`src/rtl/preamble_frame_tx.sv`:
```
// Serial frame transmitter: 4-bit preamble, MSB-first payload, idle-low gap.
// Valid/ready handshake accepts one word per frame while idle.
module preamble_frame_tx #(
  parameter int          DATA_WIDTH = 8,
  parameter logic [3:0]  PREAMBLE   = 4'b1010,
  parameter int          GAP_CYCLES = 1
) (
  input  logic                  clk,
  input  logic                  reset,
  input  logic [DATA_WIDTH-1:0] tx_data,
  input  logic                  tx_valid,
  output logic                  tx_ready,
  output logic                  serial_out,
  output logic                  frame_active,
  output logic                  frame_done
);

  localparam int SW = DATA_WIDTH + 4;
  localparam int M1 = (DATA_WIDTH > 4) ? DATA_WIDTH : 4;
  localparam int MC = (GAP_CYCLES > M1) ? GAP_CYCLES : M1;
  localparam int CW = $clog2(MC);

  localparam logic [CW-1:0] PRE_LAST  = CW'(3);
  localparam logic [CW-1:0] DATA_LAST = CW'(DATA_WIDTH - 1);
  localparam logic [CW-1:0] DATA_PEN  = CW'(DATA_WIDTH - 2);
  localparam logic [CW-1:0] GAP_LAST  = CW'(GAP_CYCLES - 1);

  typedef enum logic [1:0] {
    IDLE,
    PRE,
    DATA,
    GAP
  } state_t;

  state_t          state_q, state_d;
  logic [CW-1:0]   cnt_q, cnt_d;
  logic [SW-1:0]   shift_q, shift_d;
  logic            ser_q, ser_d;
  logic            act_q, act_d;
  logic            done_q, done_d;

  // Preamble and payload share one shift register so the line is
  // always the register MSB while a frame is being driven.
  always_comb begin
    state_d = state_q;
    cnt_d   = cnt_q;
    shift_d = shift_q;
    ser_d   = 1'b0;
    act_d   = 1'b0;
    done_d  = 1'b0;
    unique case (state_q)
      IDLE: begin
        if (tx_valid) begin
          state_d = PRE;
          cnt_d   = '0;
          shift_d = {PREAMBLE[2:0], tx_data, 1'b0};
          ser_d   = PREAMBLE[3];
          act_d   = 1'b1;
        end
      end
      PRE: begin
        ser_d   = shift_q[SW-1];
        shift_d = {shift_q[SW-2:0], 1'b0};
        act_d   = 1'b1;
        if (cnt_q == PRE_LAST) begin
          state_d = DATA;
          cnt_d   = '0;
          done_d  = (DATA_WIDTH == 1);
        end else begin
          cnt_d = cnt_q + CW'(1);
        end
      end
      DATA: begin
        if (cnt_q == DATA_LAST) begin
          state_d = GAP;
          cnt_d   = '0;
        end else begin
          ser_d   = shift_q[SW-1];
          shift_d = {shift_q[SW-2:0], 1'b0};
          act_d   = 1'b1;
          done_d  = (cnt_q == DATA_PEN);
          cnt_d   = cnt_q + CW'(1);
        end
      end
      GAP: begin
        if (cnt_q == GAP_LAST) begin
          state_d = IDLE;
          cnt_d   = '0;
        end else begin
          cnt_d = cnt_q + CW'(1);
        end
      end
    endcase
  end

  always_ff @(posedge clk or posedge reset) begin
    if (reset) begin
      state_q <= IDLE;
      cnt_q   <= '0;
      shift_q <= '0;
      ser_q   <= 1'b0;
      act_q   <= 1'b0;
      done_q  <= 1'b0;
    end else begin
      state_q <= state_d;
      cnt_q   <= cnt_d;
      shift_q <= shift_d;
      ser_q   <= ser_d;
      act_q   <= act_d;
      done_q  <= done_d;
    end
  end

  assign tx_ready     = (state_q == IDLE);
  assign serial_out   = ser_q;
  assign frame_active = act_q;
  assign frame_done   = done_q;

endmodule

```
`config.mk`:
```
export PLATFORM = asap7
export DESIGN_NAME = preamble_frame_tx
export DESIGN_NICKNAME = d
export VERILOG_FILES = /design/src/rtl/preamble_frame_tx.sv
export SDC_FILE = /design/constraint.sdc
export NUM_CORES = 1
export LEC_CHECK = 0
export BUFFER_PORTS_ARGS = -buffer_cell BUFx3_ASAP7_75t_R
export CORE_ASPECT_RATIO = 1.25
export CORE_MARGIN = 2
export CORE_UTILIZATION = 61
export CORNER = WC
export CTS_CLUSTER_SIZE = 20
export DETAILED_ROUTE_END_ITERATION = 12
export PLACE_DENSITY_LB_ADDON = 0.3
export SYNTH_ARGS = -nofsm -noshare
export SYNTH_HDL_FRONTEND = slang
export SYNTH_SLANG_ARGS = --single-unit
export TNS_END_PERCENT = 5
```
`constraint.sdc`:
```
# times in ps, capacitances in fF
create_clock -name clk -period 763 [get_ports clk]
set_clock_uncertainty 15 [all_clocks]
set_input_delay 38.15 -clock clk [delete_from_list [all_inputs] [get_ports clk]]
set_output_delay 38.15 -clock clk [all_outputs]
set_load 2 [all_outputs]
```
==> key figures, run 1 <==
Worst setup path
  • CP startpoint kind: flop
  • CP arrival: 484 ps
  • Critical path buffers and inverters: 2
  • Setup crit end kind: flop
  • Worst path slowest cell: DFFASRHQNx1
  • Crit-path max FO: 10
  • Max incr delay on CP: 137 ps
  • Worst path cell trace: INVx1, OA211x2, NOR2x2, AO32x1, BUFx2
  • Data required time of the worst path: 792 ps
  • Setup CP Type: flop to flop
  • CP delay by family, top: compound AO/OA/AOI/OAI gates

Pwr
  • Power density over the cells: 7300 mW/mm²
  • Max VDD drop: 3.181 mV
  • Leak pwr: 162.7 nW

CTS
  • TritonCTS Buffers: 3
  • CTS tree: built
  • Root buf cell: BUFx2
  • Setup Fix Bufs, Post-CTS: 0
  • Worst-Skew Late Latency: 69 ps
  • Post-CTS Resized: 0
  • CTS Buffer Depth: 2
  • TritonCTS Sinks: 19
  • H-tree levels: 1
  • CTS clk-pin slew, worst paths: 53 ps

Global routing
  • GRT overflow: 0
  • GRT Overall Usage: 4.078%
  • Vias in the first global route: 992
  • First-pass GRT wire length: 424 µm
  • Largest net degree at the start of global routing: 20

Logic synthesis
  • Synth top area share: 47.09%
  • Synthesis Warnings: 1
  • Seq/Total Area, Yosys: 47.09%
  • Post-synth cell types: 29
  • Syn_area_per_cell: 0.1416 µm²
  • Cells after synthesis: 108
  • Post-synth top flop: DFFASRHQNx1
  • Most numerous cell in the Yosys netlist: DFFASRHQNx1
  • Ranking of synthesized cells by area: DFFASRHQNx1 (47%), OA21x2 (6.7%), AO21x1 (6.3%), NOR2x1 (5.1%), INVx1 (4.9%)
  • Yosys reg bits: 19
  • Yosys top cell by area: DFFASRHQNx1
  • Post-synth top cells: DFFASRHQNx1 (19), INVx1 (17), AO21x1 (11)
  • Ys async rst share: 100.0%
  • Mapped Area: 15.29 µm²

Timing
  • Final setup violation count: 0
  • Final Slew Violations: 0
  • Final Hold Fails: 0
  • RSZ-0062 raised after global routing: false
  • TNS Setup: 0 ps
  • Final critical-path share of the clock period: 59.53%
  • Fmax: 2.202 GHz
  • Relative slew margins: 24.52%
  • Slew @ Worst Pin: 241.5 ps
  • Final Critical Period: 454.2 ps
  • Worst hold slack: 4.556 ps

Placed design
  • Hpwl dp: 193.9 µm
  • GP Congestion: 0.5261
  • I/O Buffers: 14
  • Placed cell area: 17.83 µm²

Layout
  • Filler cells: 127
  • FF+latch area: 7.203 µm²
  • Share of cells above drive strength 1: 31.21%
  • P&R area growth vs syn: 20.79%
  • Final Util: 78.21%
  • Fin area: 18.47 µm²
  • Layout Nets: 153
  • Antenna cells: 0
  • Multi-input logic area: 6.517 µm²

Floorplan
  • Die W: 8.478 µm
  • Die area: 81.37 µm²
  • Core Region: 23.62 µm²
  • Die height: 9.598 µm
  • FP Rows: 20
  • # IOs: 15
  • Initial Utilization: 64.75%

Drt
  • Final WL: 258 µm
  • Initial DRC count: 58
  • Vias per inst: 5.729
  • Max layer used: M5
  • DRC violations left: 0
  • Routed Antenna Nets: 0
  • Via count: 1037
  • M4 wire length: 31 µm
  • DR pass1 iterations: 2
  • M3 routed wirelength: 130 µm
  • Drt wl/cell: 1.425 µm
  • Routed length on M2: 82 µm

Worst hold path
  • Hold Path Class: input pin to asynchronous set/reset pin

Job
  • Max-cap violations: 0

Outcome
  • Status: finished clean
power by group:
group / switching (W) / leakage, nW / internal (W)
combinational: 0.0000329 / 111 / 0.0000375
clock: 0.00000717 / 7.07 / 0.00000746
sequential: 0.0000114 / 44.9 / 0.0000384
total: 0.0000514 / 163 / 0.0000833
routing by layer:
metal / vias up / GRT usage, %
M1: 401 / -
M7: - / 0
M2: 567 / 7.941
M4: 12 / 1.819
M6: 0 / 0
M3: 57 / 8.231
M5: 0 / 1.961
cells by family after synthesis:
family	share of synthesized area, %
DFF	47.09
other	0.2860
and+or+nand+nor	16.02
xor gates and xnor gates	2.097
buffers and inverters	10.01
AOI/OAI and AO/OA	24.50
flip-flops by register name, summed over array words and instances, names as in the netlist:
| name | count |
|---|---|
| serial_out | 1 |
| frame_active | 1 |
| frame_done | 1 |
| state_q | 2 |
| cnt_q | 3 |
| shift_q | 11 |
through the flow:
step / std cells / total power (W) / setup WS [ps]
global placement: 174 / 0.0001188 / 346.9
global route: 181 / 0.0001401 / 294.3
detailed placement: 174 / 0.0001199 / 337.4
floorplan: 126 / 0.0001143 / 353.3
finish: 181 / 0.0001349 / 308.8
CTS: 181 / 0.0001347 / 304.4
layout by cell type, fill, tap and decap left out, types with 2 or more instances in the layout:
master,Yosys,final
OA21x2,10,10
OR3x1,7,7
BUFx3,1,14
OA211x2,4,4
OAI21x1,2,2
XNOR2x2,2,2
BUFx2,2,6
DFFASRHQNx1,19,19
AO21x1,11,11
NOR2x1,9,9
AOI21x1,2,2
OAI22x1,2,2
TIEHIx1,1,19
INVx1,17,17
NAND2x1,4,4
timing repair:
item,4_1_cts,5_1_grt
endpoints found under the setup margin,0,0
hold buffers,3,0
hold endpoints to repair,2,0
path summary, 6_finish.rpt:
path	start	end	cells after the start	slack (ps)
min	reset	shift_q[1]$_DFFE_PP0P_	2	5
min in group clk	tx_data[3]	shift_q[4]$_DFFE_PP0P_	3	8
max in group asynchronous	reset	shift_q[2]$_DFFE_PP0P_	2	676
max reg2reg	state_q[1]$_DFFE_PP0P_	shift_q[1]$_DFFE_PP0P_	5	309
min reg2reg	shift_q[8]$_DFFE_PP0P_	shift_q[9]$_DFFE_PP0P_	1	61
max	state_q[1]$_DFFE_PP0P_	shift_q[1]$_DFFE_PP0P_	5	309
area by class of cell:
class | instances | share of cell area (%)
timing repair buffer | 17 | 7.814
multi-input combinational | 63 | 35.28
sequential | 19 | 38.99
tap | 40 | 6.314
clock buffer | 4 | 2.289
tie | 19 | 4.499
inverter | 19 | 4.815
Power figures use the tool's default switching activity.
==> run 2, diff against run 1 <==
Settings changed: CORE_UTILIZATION 61 to 57.
Clock period 763 ps to 470 ps, I/O delays scaled along.
==> run 2 against run 1 <==
Against the previous run:
- worst setup slack got worse by 260 ps
- core utilization rose by 0.78 points
- power rose by 64%
- sequential power rose by 55%
- combinational power rose by 72%
- maximum frequency rose by 6.7%
- critical path type unchanged
- sequential share of layout area fell by 1.8 points
- first-iteration DRC count fell by 29%
- register-to-register slack got worse by 260 ps
- global-route usage barely moved
==> key figures, run 2 (synthesis results as in run 1) <==
CTS
  • Setup Fix Bufs, Post-CTS: 0
  • CTS Buffer Depth: 2
  • Worst-Skew Late Latency: 67 ps
  • CTS tree: built
  • Post-CTS Resized: 0
  • CTS clk-pin slew, worst paths: 52 ps
  • Root buf cell: BUFx2
  • TritonCTS Buffers: 3
  • CTS hold repair buffers: 13
  • TritonCTS Sinks: 19
  • H-tree levels: 1

Floorplan
  • Die area: 84.53 µm²
  • Die W: 8.633 µm
  • Core Region: 24.49 µm²
  • Initial Utilization: 62.44%
  • FP Rows: 20
  • # IOs: 15
  • Die height: 9.791 µm

Worst setup path
  • Data required time of the worst path: 498 ps
  • Setup CP Type: flop to flop
  • CP startpoint kind: flop
  • R2R cell count: 5
  • CP arrival: 453 ps
  • Crit-path max FO: 10
  • Setup crit end kind: flop

Timing
  • Relative slew margins: 24.31%
  • RSZ-0062 raised after global routing: false
  • Final critical-path share of the clock period: 90.57%
  • Final setup violation count: 0
  • Final Critical Period: 425.7 ps
  • Fmax: 2.349 GHz
  • TNS Setup: 0 ps
  • Slew @ Worst Pin: 242.2 ps
  • Final Hold Fails: 0
  • Final Slew Violations: 0
  • Worst hold slack: 18.61 ps

Layout
  • Largest Register: shift_q
  • Share of cells above drive strength 1: 36.60%
  • P&R area growth vs syn: 26.51%
  • Most frequent cells in the layout: DFFASRHQNx1 (19), TIEHIx1 (19), BUFx2 (18), INVx1 (17), BUFx3 (14)
  • Filler cells: 129
  • Layout Nets: 165
  • Largest register FFs: 11
  • Biggest regs: shift_q x11, cnt_q x3, state_q x2
  • Antenna cells: 0

Placed design
  • Hpwl dp: 205.9 µm
  • I/O Buffers: 14
  • GP Congestion: 0.4965

Outcome
  • Status: finished clean

Pwr
  • Leak pwr: 174.2 nW
  • Max VDD drop: 5.119 mV
  • Power density over the cells: 11460 mW/mm²

Worst hold path
  • Hold Path Class: input pin to asynchronous set/reset pin

Global routing
  • First-pass GRT wire length: 462 µm
  • GRT overflow: 0
  • Vias in the first global route: 1064
  • GRT Overall Usage: 4.075%
  • Largest net degree at the start of global routing: 20

Job
  • Max-cap violations: 0

Drt
  • Routed Antenna Nets: 0
  • Final WL: 269 µm
  • Initial DRC count: 41
  • Drt wl/cell: 1.394 µm
  • Vias per inst: 5.570
  • Via count: 1075
  • DR pass1 iterations: 4
  • DRC violations left: 0
-- run 2: changes by cell type in the layout (fill, tap and decap cells not counted) --
| cell | delta |
|---|---|
| BUFx2 | +12 |
-- run 2: area by class of cell --
type | count | area (µm²) | area share, %
Sequential cell | 19 | 7.203 | 37.23
Multi-Input combinational cell | 63 | 6.517 | 33.68
Timing Repair Buffer | 29 | 2.318 | 11.98
Tap cell | 40 | 1.166 | 6.029
Inverter | 19 | 0.8894 | 4.597
Tie cell | 19 | 0.8311 | 4.295
Clock buffer | 4 | 0.4228 | 2.185
-- run 2: where the power goes --
| group | switching [W] | internal, W |
|---|---|---|
| combinational | 0.0000583 | 0.0000628 |
| sequential | 0.0000149 | 0.0000623 |
| clock | 0.0000112 | 0.0000121 |
| total | 0.0000845 | 0.000137 |
-- run 2: metrics by stage --
step,cell area [µm²],std cells,utilization (%),setup slack [ps],power (W)
after floorplan,16.08,126,-,60.30,0.0001854
after global placement,17.98,176,73.39,81.12,0.0001950
after detailed placement,17.98,176,73.39,77.65,0.0001971
after CTS,19.35,193,78.99,46.10,0.0002218
after global routing,19.35,193,78.99,35.45,0.0002304
final,19.35,193,78.99,44.34,0.0002218
-- run 2: final timing paths --
| path | endpoint | slack [ps] | from |
|---|---|---|---|
| min reg2reg | shift_q[9]$_DFFE_PP0P_ | 69 | shift_q[9]$_DFFE_PP0P_ |
| max reg2reg | shift_q[1]$_DFFE_PP0P_ | 44 | cnt_q[1]$_DFFE_PP0P_ |
| max in group asynchronous | shift_q[6]$_DFFE_PP0P_ | 370 | reset |
| max | shift_q[1]$_DFFE_PP0P_ | 44 | cnt_q[1]$_DFFE_PP0P_ |
| min | shift_q[4]$_DFFE_PP0P_ | 19 | reset |
| min in group clk | shift_q[3]$_DFFE_PP0P_ | 20 | tx_data[2] |
-- run 2: critical path, stage by stage, from the launching register on --
cell and delay (ps):
DFFASRHQNx1 127, OR2x6 58, OA211x2 73, NOR2x2 48
AO32x1 51, BUFx2 28
-- run 2: metal layers --
metal  part of all wire, %  GRT usage, %  wire, µm
M2                      35         8.239        94
M6                       0             0         0
M3                      53         8.782       143
M4                     7.8         1.277        21
M7                       0             0         0
M5                     3.3         1.380         9
==> run 3, diff against run 2 <==
Settings changed: CORE_ASPECT_RATIO 1.25 to unset.
==> run 3 against run 2 <==
Against the previous run:
- critical endpoint unchanged
- critical path type unchanged
- power down 2.6%
- largest cell class unchanged
- via count down 1.0%
- sequential power up 0.9%
- cell count down 2.6%
- critical path depth unchanged
==> key figures, run 3 (synthesis results as in run 1) <==
CTS
  • CTS clk-pin slew, worst paths: 47 ps
  • Root buf cell: BUFx2
  • H-tree levels: 1
  • CTS Buffer Depth: 2
  • Worst-Skew Late Latency: 67 ps
  • Post-CTS Resized: 0
  • CTS tree: built
  • TritonCTS Sinks: 19
  • TritonCTS Buffers: 3

Global routing
  • Largest net degree at the start of global routing: 20
  • GRT Overall Usage: 4.028%
  • Vias in the first global route: 1032
  • GRT overflow: 0
  • First-pass GRT wire length: 453 µm

Worst setup path
  • CP arrival: 450 ps
  • Worst reg2reg path startpoint: cnt_q[1]$_DFFE_PP0P_
  • R2r endpoint: shift_q[1]$_DFFE_PP0P_
  • Register-to-register setup slack: 46 ps
  • Worst setup path end: shift_q[1]$_DFFE_PP0P_
  • Setup CP Type: flop to flop
  • Worst path slowest cell: DFFASRHQNx1
  • Worst path cell trace: OR2x6, OA211x2, NOR2x2, AO32x1, BUFx2
  • Crit-path max FO: 10
  • Worst Setup SP: cnt_q[1]$_DFFE_PP0P_
  • Max incr delay on CP: 125 ps
  • CP startpoint kind: flop
  • Setup crit end kind: flop
  • Data required time of the worst path: 496 ps
  • R2R cell count: 5

Floorplan
  • # IOs: 15
  • Die W: 9.179 µm
  • Core Region: 24.67 µm²
  • FP Rows: 18
  • Die height: 9.179 µm
  • Die area: 84.25 µm²
  • Initial Utilization: 62.00%

Placed design
  • I/O Buffers: 14
  • DP Worst Slack: 78.07 ps
  • GP Congestion: 0.5132
  • Hpwl dp: 206.9 µm

Timing
  • Final Critical Period: 423.6 ps
  • Final Slew Violations: 0
  • Slew @ Worst Pin: 241.0 ps
  • Final critical-path share of the clock period: 90.14%
  • RSZ-0062 raised after global routing: false
  • TNS Setup: 0 ps
  • Final Hold Fails: 0
  • Relative slew margins: 24.69%
  • Fmax: 2.361 GHz
  • Min setup slack post-route: 46.36 ps
  • Final setup violation count: 0

Layout
  • Share of cells above drive strength 1: 36.18%
  • Most frequent cells in the layout: DFFASRHQNx1 (19), TIEHIx1 (19), BUFx2 (18), INVx1 (17), BUFx3 (14)
  • Largest Register: shift_q
  • Filler cells: 116
  • Layout Nets: 164
  • P&R area growth vs syn: 24.41%
  • Biggest regs: shift_q x11, cnt_q x3, state_q x2
  • Largest register FFs: 11
  • Antenna cells: 0

Drt
  • Via count: 1064
  • Vias per inst: 5.660
  • Final WL: 272 µm
  • Drt wl/cell: 1.447 µm
  • DRC violations left: 0
  • DR pass1 iterations: 3
  • Initial DRC count: 37
  • Routed Antenna Nets: 0

Pwr
  • Leak pwr: 170.0 nW
  • Power density over the cells: 11360 mW/mm²
  • Max VDD drop: 5.000 mV
  • Total power: 0.0002161 W

Job
  • Max-cap violations: 0

Worst hold path
  • Hold_sp: tx_valid
  • Hold Path Class: input pin to flop

Outcome
  • Status: finished clean
## run 3: cell type report
cell class | instances | area [µm²] | share of cell area (%)
Tie cell | 19 | 0.8311 | 4.368
Multi-Input combinational cell | 63 | 6.517 | 34.25
Tap cell | 36 | 1.050 | 5.517
Timing Repair Buffer | 28 | 2.245 | 11.80
Sequential cell | 19 | 7.203 | 37.85
Inverter | 19 | 0.8894 | 4.674
Clock buffer | 4 | 0.2916 | 1.533
## run 3: worst min-delay path by stage
stage / to / slack (ps) / depth (start not counted)
after floorplan: serial_out$_DFF_PP0_ / 23 / 2
after global placement: shift_q[1]$_DFFE_PP0P_ / 46 / 2
after detailed placement: shift_q[1]$_DFFE_PP0P_ / 48 / 2
after CTS: serial_out$_DFF_PP0_ / 3 / 4
after global routing: serial_out$_DFF_PP0_ / 4 / 4
final: serial_out$_DFF_PP0_ / 5 / 4
## run 3: worst max-delay path: cells and delay by family, from the launching register on
kind,cells,cell delay (ps)
DFF,1,125
AOI/OAI and AO/OA,2,123
and+or+nand+nor,2,105
buffers and inverters,1,27
## run 3: what timing repair did
action,CTS,global route
hold buffers,12,0
setup buffers,0,0
endpoints found under the hold margin,28,0
endpoints found under the setup margin,0,0
## run 3: layer usage
layer / GRT usage (%) / up-vias / wire length [µm]
M1: - / 423 / -
M4: 1.794 / 9 / 30
M5: 1.625 / 0 / 9
M6: 0 / 0 / 0
M2: 8.116 / 557 / 94
M3: 8.031 / 75 / 137
M7: 0 / - / 0
## run 3: where the power goes
group / internal (W) / leakage, nW / switching [W] / total, W
Sequential: 0.0000623 / 44.9 / 0.0000155 / 0.0000779
Combinational: 0.0000627 / 121 / 0.0000579 / 0.000121
Clock: 0.00000674 / 3.77 / 0.0000108 / 0.0000175
## run 3: through the flow
stage | hold slack, ps | instance area, µm² | instances | util, %
floorplan | 23.33 | 16.08 | 126 | -
global route | 4.386 | 19.03 | 188 | 77.13
finish | 4.951 | 19.03 | 188 | 77.13
CTS | 2.803 | 19.03 | 188 | 77.13
detailed placement | 47.78 | 17.86 | 172 | 72.40
global placement | 46.15 | 17.86 | 172 | 72.40
